===== src/rtl/kernel_conv3x3_pkg.sv =====
// Shared beat-type encoding, 3x3 tap indexing and pipeline control payload
// for the row-buffer kernel stage and the 3x3 convolution stage.
package kernel_conv3x3_pkg;

    localparam int unsigned DTYPE_WIDTH = 8;

    localparam logic [DTYPE_WIDTH-1:0] DTYPE_FRAME_START = 8'h01;
    localparam logic [DTYPE_WIDTH-1:0] DTYPE_FRAME_END   = 8'h02;
    localparam logic [DTYPE_WIDTH-1:0] DTYPE_ROW_START   = 8'h04;
    localparam logic [DTYPE_WIDTH-1:0] DTYPE_ROW_END     = 8'h08;
    localparam logic [DTYPE_WIDTH-1:0] DTYPE_HEADER      = 8'h10;
    localparam logic [DTYPE_WIDTH-1:0] DTYPE_PIXEL       = 8'h40;
    localparam logic [DTYPE_WIDTH-1:0] DTYPE_PIXEL_LAST  = 8'h80;
    localparam logic [DTYPE_WIDTH-1:0] DTYPE_PIXEL_MASK  = 8'hC0;

    localparam int unsigned KCONV_TAPS = 9;

    // Flat index of window tap (r,c); r0 is the oldest row, c0 the oldest column.
    function automatic int unsigned kconv_idx(input int unsigned r, input int unsigned c);
        return 3 * r + c;
    endfunction

    typedef struct packed {
        logic                   valid;
        logic                   pixel;
        logic                   filt_en;
        logic [DTYPE_WIDTH-1:0] dtype;
    } beat_ctl_t;

endpackage


===== src/rtl/kernel_conv3x3_row_sum.sv =====
// One kernel row: three signed pixel x coefficient products (registered),
// then their registered sum with two guard bits.
module conv_row_sum #(
    parameter int unsigned PIXEL_WIDTH = 10,
    parameter int unsigned COEF_WIDTH  = 8
) (
    input  logic                                       clk,
    input  logic                                       resetb,
    input  logic        [3*PIXEL_WIDTH-1:0]            pix,
    input  logic        [3*COEF_WIDTH-1:0]             coef,
    output logic signed [PIXEL_WIDTH+COEF_WIDTH+2:0]   row_sum
);

    localparam int unsigned PROD_W = PIXEL_WIDTH + 1 + COEF_WIDTH;
    localparam int unsigned ROW_W  = PROD_W + 2;

    logic signed [PROD_W-1:0] prod_q [3];

    // Pixels are unsigned; a zero MSB makes them non-negative signed operands.
    always_ff @(posedge clk or negedge resetb) begin
        if (!resetb) begin
            for (int i = 0; i < 3; i++) prod_q[i] <= '0;
            row_sum <= '0;
        end else begin
            for (int i = 0; i < 3; i++) begin
                prod_q[i] <= PROD_W'($signed({1'b0, pix[i*PIXEL_WIDTH +: PIXEL_WIDTH]}))
                           * PROD_W'($signed(coef[i*COEF_WIDTH +: COEF_WIDTH]));
            end
            row_sum <= ROW_W'(prod_q[0]) + ROW_W'(prod_q[1]) + ROW_W'(prod_q[2]);
        end
    end

endmodule


===== src/rtl/kernel_conv3x3.sv =====
// Programmable 3x3 convolution with fixed 3-clk latency for every beat type.
// Define KERNEL_CONV_ROUND_EN to round half up before the post-sum shift.
module kernel_conv3x3
    import kernel_conv3x3_pkg::*;
#(
    parameter int unsigned PIXEL_WIDTH = 10,
    parameter int unsigned DATA_WIDTH  = 16,
    parameter int unsigned COEF_WIDTH  = 8,
    parameter int unsigned SHIFT_WIDTH = 4
) (
    input  logic                                clk,
    input  logic                                resetb,
    input  logic                                dvi,
    input  logic [DTYPE_WIDTH-1:0]              dtypei,
    input  logic [DATA_WIDTH-1:0]               meta_datai,
    input  logic [KCONV_TAPS*PIXEL_WIDTH-1:0]   kernel_datai,
    input  logic                                enable,
    input  logic [KCONV_TAPS*COEF_WIDTH-1:0]    coef_i,
    input  logic [SHIFT_WIDTH-1:0]              shift_i,
    output logic                                dvo,
    output logic [DTYPE_WIDTH-1:0]              dtypeo,
    output logic [DATA_WIDTH-1:0]               datao
);

    localparam int unsigned ROW_W  = PIXEL_WIDTH + COEF_WIDTH + 3;
    localparam int unsigned ACC_W  = PIXEL_WIDTH + COEF_WIDTH + 5;
    localparam int unsigned CENTRE = kconv_idx(1, 1);
    localparam logic [KCONV_TAPS*COEF_WIDTH-1:0] COEF_IDENTITY =
        (KCONV_TAPS*COEF_WIDTH)'(1) << (CENTRE * COEF_WIDTH);

    logic [KCONV_TAPS*COEF_WIDTH-1:0] coef_act;
    logic [SHIFT_WIDTH-1:0]           shift_act;
    logic                             enable_act;

    logic                             frame_start;
    logic [KCONV_TAPS*COEF_WIDTH-1:0] coef_use;
    logic [SHIFT_WIDTH-1:0]           shift_use;
    logic                             enable_use;

    // A frame-start beat already uses the settings it latches.
    assign frame_start = dvi && (dtypei == DTYPE_FRAME_START);
    assign coef_use    = frame_start ? coef_i  : coef_act;
    assign shift_use   = frame_start ? shift_i : shift_act;
    assign enable_use  = frame_start ? enable  : enable_act;

    always_ff @(posedge clk or negedge resetb) begin
        if (!resetb) begin
            coef_act   <= COEF_IDENTITY;
            shift_act  <= '0;
            enable_act <= 1'b1;
        end else if (frame_start) begin
            coef_act   <= coef_i;
            shift_act  <= shift_i;
            enable_act <= enable;
        end
    end

    // Per-beat side information travels with the beat so settings stay aligned.
    beat_ctl_t              ctl_in;
    beat_ctl_t              ctl_q    [2];
    logic [DATA_WIDTH-1:0]  meta_q   [2];
    logic [PIXEL_WIDTH-1:0] centre_q [2];
    logic [SHIFT_WIDTH-1:0] shift_q  [2];

    always_comb begin
        ctl_in.valid   = dvi;
        ctl_in.pixel   = dvi && (|(dtypei & DTYPE_PIXEL_MASK));
        ctl_in.filt_en = enable_use;
        ctl_in.dtype   = dtypei;
    end

    always_ff @(posedge clk or negedge resetb) begin
        if (!resetb) begin
            for (int i = 0; i < 2; i++) begin
                ctl_q[i]    <= '0;
                meta_q[i]   <= '0;
                centre_q[i] <= '0;
                shift_q[i]  <= '0;
            end
        end else begin
            ctl_q[0]    <= ctl_in;
            meta_q[0]   <= meta_datai;
            centre_q[0] <= kernel_datai[CENTRE*PIXEL_WIDTH +: PIXEL_WIDTH];
            shift_q[0]  <= shift_use;
            ctl_q[1]    <= ctl_q[0];
            meta_q[1]   <= meta_q[0];
            centre_q[1] <= centre_q[0];
            shift_q[1]  <= shift_q[0];
        end
    end

    logic signed [ROW_W-1:0] row_sum [3];

    for (genvar r = 0; r < 3; r++) begin : g_row
        conv_row_sum #(
            .PIXEL_WIDTH (PIXEL_WIDTH),
            .COEF_WIDTH  (COEF_WIDTH)
        ) u_row (
            .clk     (clk),
            .resetb  (resetb),
            .pix     (kernel_datai[kconv_idx(r, 0)*PIXEL_WIDTH +: 3*PIXEL_WIDTH]),
            .coef    (coef_use[kconv_idx(r, 0)*COEF_WIDTH +: 3*COEF_WIDTH]),
            .row_sum (row_sum[r])
        );
    end

    logic signed [ACC_W-1:0]  total;
    logic signed [ACC_W-1:0]  rounded;
    logic signed [ACC_W-1:0]  shifted;
    logic [PIXEL_WIDTH-1:0]   clamped;

    // S3: total, optional rounding, arithmetic shift, clamp to pixel range.
    always_comb begin
        total   = ACC_W'(row_sum[0]) + ACC_W'(row_sum[1]) + ACC_W'(row_sum[2]);
        rounded = total;
`ifdef KERNEL_CONV_ROUND_EN
        if (shift_q[1] != '0) begin
            rounded = total + (ACC_W'(1) << (shift_q[1] - SHIFT_WIDTH'(1)));
        end
`endif
        shifted = rounded >>> shift_q[1];
        clamped = shifted[PIXEL_WIDTH-1:0];
        if (shifted[ACC_W-1]) begin
            clamped = '0;
        end else if (|shifted[ACC_W-2:PIXEL_WIDTH]) begin
            clamped = '1;
        end
    end

    always_ff @(posedge clk or negedge resetb) begin
        if (!resetb) begin
            dvo    <= 1'b0;
            dtypeo <= '0;
            datao  <= '0;
        end else begin
            dvo    <= ctl_q[1].valid;
            dtypeo <= ctl_q[1].dtype;
            if (ctl_q[1].pixel) begin
                datao <= ctl_q[1].filt_en ? DATA_WIDTH'(clamped) : DATA_WIDTH'(centre_q[1]);
            end else begin
                datao <= meta_q[1];
            end
        end
    end

endmodule


===== config.mk =====
export PLATFORM = ihp-sg13g2
export DESIGN_NAME = kernel_conv3x3
export DESIGN_NICKNAME = d
export VERILOG_FILES = /design/src/rtl/kernel_conv3x3_pkg.sv /design/src/rtl/kernel_conv3x3_row_sum.sv /design/src/rtl/kernel_conv3x3.sv
export SDC_FILE = /design/constraint.sdc
export NUM_CORES = 2
export LEC_CHECK = 0
export BUFFER_PORTS_ARGS = -buffer_cell sg13g2_buf_4
export CAP_MARGIN = 20
export CELL_PAD_IN_SITES_DETAIL_PLACEMENT = 1
export CELL_PAD_IN_SITES_GLOBAL_PLACEMENT = 1
export CORE_MARGIN = 25
export CORE_UTILIZATION = 45
export CTS_BUF_LIST = sg13g2_buf_16
export DETAILED_ROUTE_END_ITERATION = 8
export PLACE_DENSITY_LB_ADDON = 0.1
export SLEW_MARGIN = 10
export SYNTH_ARGS = -nofsm -noshare
export SYNTH_HDL_FRONTEND = slang
export SYNTH_SLANG_ARGS = --single-unit
export TNS_END_PERCENT = 100

===== constraint.sdc =====
create_clock -name clk -period 4.47 [get_ports clk]
set_input_delay 0.447 -clock clk [delete_from_list [all_inputs] [get_ports clk]]
set_output_delay 0.447 -clock clk [all_outputs]
set_load 0.05 [all_outputs]

==> summary.txt <==
Status
  – Status: finished, final reports clean

Layout
  – Fillers: 16300
  – Layout cell share with drive strength beyond 1: 0.0608
  – Footprint of the multi-input gates: 66200 um^2
  – Final Core Density: 0.459
  – Layout Nets: 8317
  – Syn-to-layout area delta: 1.33%
  – Register area: between 15000 and 20000 um^2

Setup path
  – R2R setup slack: 0.43 ns
  – Critical path arrival: between 4 and 5 ns
  – Data required, critical path: 4.65 ns
  – Critical path capture point type: register
  – CP startpoint: dtypei[6]
  – CP Max Fanout: 8
  – WS Path Type: in -> reg
  – Startpoint types: primary input
  – Worst R2R Start: g_row[2].u_row.prod_q[40]$_DFF_PN0_

Floorplanning
  – Io pins: about 220
  – Die Wd: 518 um
  – Full die area: 268000 um^2
  – # Taps: 0
  – Core Footprint: 217000 um^2
  – Placement Rows: 123
  – Starting Density: 0.453
  – Die Y: 518 um

Synth
  – Largest cells by area after synthesis: dfrbpq_1 (20%), xnor2_1 (13%), nand2_1 (8.2%)
  – Sequential fraction of the synthesis area: 0.202
  – Count leader, synth: nand2_1
  – Post-synth top area cell: dfrbpq_1
  – Area share of the largest cell type after synthesis: 0.202
  – Yosys cell types: 46
  – Avg Cell Area, Syn: 12.0 um^2
  – Synth Instances: 8183
  – Syn_nets: 8377
  – Yosys warns: 1
  – Post-Synthesis Cell Area: roughly 98000 um^2
  – Seq cells post-synth: 405
  – Leading cell types by count after synthesis: nand2_1 (1110), xnor2_1 (884), o21ai_1 (768), nor2_1 (661), buf_1 (656)
  – Ys flop type: dfrbpq_1

Timing
  – Pin slew with the least headroom to its limit: 0.429 ns
  – Final worst path period need: roughly 4.2 ns
  – Fin crit share: 0.950
  – Final hold vios: 0
  – Worst Skew: between 0.015 and 0.02 ns
  – Slew Viols, Final: 0
  – Pins over their fanout limit: 0
  – Slew HR: 0.829
  – FMAX: 235 MHz
  – Final setup vio count: 0

CTS
  – TritonCTS Buffers: 60
  – Max Root-Sink Buffers: 3
  – TritonCTS clock tree: built
  – Worst skew pair latency: 0.32 ns
  – Num Clock Sinks: 405
  – CTS Root Cell: buf_16
  – Hold buffers post-CTS: 0
  – H-tree levels: 3
  – Clock transition at the registers of the reported paths: 0.03 ns

Routing
  – Via density per instance: 6.44
  – DRC violations left: 0
  – Number of DRC markers in iteration 0: 2926
  – Metal2 Routed Length: ~130 mm
  – Wire length on Metal4: ~5.3 mm
  – WL Metal3: 105 mm
  – Routed Antenna Nets: 0
  – Via count: between 50000 and 60000
  – DR pass1 iterations: 5
  – Final WL: 238 mm
  – Routed WL per cell: 29.3 um

GRT
  – Largest net degree at the start of global routing: 9
  – Global-route wire length before repair: 365 mm
  – GRT Residual Overflow: 0
  – Number of global-route vias before repair: about 53000
  – Gr usage total: 0.111
  – Number of antenna violations at the first check in global routing: 0

Job
  – Max-Cap Viols: 0

Power
  – Maximum VDD drop: 23.9 mV
  – Tot Pwr: about 20 mW
  – LEAKAGE: 7010 nW
  – Total power per unit cell area: about 200 nW/um^2

Placement
  – Dpl hpwl: 197 mm
  – GP Congestion: 0.488
  – Port bufs: 218

Min path
  – Worst min-delay path class: reg -> reg
  – HP Start: centre_q[14]$_DFF_PN0_
==> cell usage in the layout (no fill, tap or decap), types with 4 or more instances in the layout <==
cell type and count:
buf_4 233, inv_2 14, xor2_1 312, nor4_1 37, nor2_2 11, or2_1 132
and2_1 220, a22oi_1 208, buf_8 18, nand2b_1 172, a21oi_2 23, nor2b_1 128
buf_16 65, buf_1 614, a221oi_1 175, a21o_1 197, nand2_2 18, mux2_1 140
inv_1 341, nand4_1 134, or3_1 52, nand2_1 1109, and3_1 48, mux2_2 36
nor2_1 660, or2_2 4, nor4_2 6, o21ai_1 768, nand3_1 208, dfrbpq_1 405
nor3_1 136, buf_2 53, or4_1 7, xnor2_1 884, a21oi_1 500, and4_1 20
nand3b_1 25
==> sequential cells by signal (all words and copies together), names as in the netlist <==
name	count
centre_q	20
coef_act	72
ctl_q	22
datao	16
dtypeo	8
dvo	1
enable_act	1
g_row.u_row.prod_q	162
g_row.u_row.row_sum	63
meta_q	32
shift_q	8
==> stage by stage <==
stage | setup slack (ns) | hold slack (ns) | setup TNS, ns | cell area [um^2] | cells
6_report | 0.222 | 0.182 | 0 | 99800 | 8130
3_3_place_gp | -0.00112 | 0.184 | -0.00112 | 96500 | 8030
2_1_floorplan | 0.465 | 0.184 | 0 | 98400 | 8183
5_1_grt | -0.0189 | 0.0938 | -0.0189 | 99800 | 8129
3_5_place_dp | -0.304 | 0.185 | -1.01 | 96500 | 8031
4_1_cts | 0.0537 | 0.0842 | 0 | 99500 | 8099
==> logic make-up (layout without fill, tap and decap cells) <==
family / after synthesis / count (layout) / synth area share
AO/OA/AOI/OAI: 1873 / 1873 / 0.195
XOR/XNOR: 1196 / 1196 / 0.176
buffers and inverters: 1396 / 1342 / 0.126
flip-flops: 405 / 405 / 0.202
multiplexers: 179 / 179 / 0.0342
other: 0 / 1 / 0
AND/OR/NAND/NOR: 3134 / 3134 / 0.267
==> where the power goes <==
group	switching, mW	internal, mW	total [mW]
logic	6.40	4.14	10.5
registers	0.611	5.89	6.50
clock network	1.21	2.11	3.33
==> per-layer routing <==
layer	GRT usage	part of all wire	vias to the layer above
Metal1	-	-	27100
Metal2	0.274	0.54	24300
Metal3	0.180	0.44	920
Metal4	0.000154	0.022	8
Metal5	0	0.00075	-
==> final timing paths <==
path | cells past startpoint | end
hold / removal | 0 | centre_q[4]$_DFF_PN0_
setup / recovery | 28 | g_row[2].u_row.prod_q[54]$_DFF_PN0_
max in group asynchronous | 6 | g_row[1].u_row.row_sum[17]$_DFF_PN0_
hold reg to reg | 0 | centre_q[4]$_DFF_PN0_
setup reg to reg | 22 | g_row[2].u_row.row_sum[18]$_DFF_PN0_
min in group asynchronous | 1 | g_row[0].u_row.prod_q[2]$_DFF_PN0_
==> what timing repair did <==
action | 4_1_cts | 5_1_grt
setup endpoints to repair | 0 | 17
setup buffers | 0 | 30
resized for setup | 0 | 9
==> layout make-up <==
cell class | instances | share of cell area
timing repair buffer | 918 | 0.0876
inverter | 356 | 0.0200
sequential | 405 | 0.199
multi-input combinational | 6382 | 0.664
clock buffer | 65 | 0.0296
clock inverter | 3 | 0.000164
antenna | 1 | 0.0000546
==> worst max-delay path, cell delays in order <==
cell and delay [ns]:
buf_4 0.06, nor4_2 0.17, and4_2 0.24, buf_8 0.13
buf_4 0.12, buf_4 0.13, buf_2 0.16, mux2_2 0.28
nand2_1 0.10, xor2_1 0.14, xnor2_1 0.13, xnor2_1 0.18
and3_1 0.21, o21ai_1 0.08, buf_2 0.11, a22oi_1 0.09
o21ai_1 0.15, a21o_2 0.17, a22oi_1 0.09, nand3b_1 0.12
o21ai_1 0.12, a21oi_1 0.17, a21oi_2 0.07, a221oi_1 0.29
a21oi_2 0.13, o21ai_1 0.13, o21ai_1 0.08, xnor2_1 0.10
Note: power is estimated with default switching activity, not from simulation.
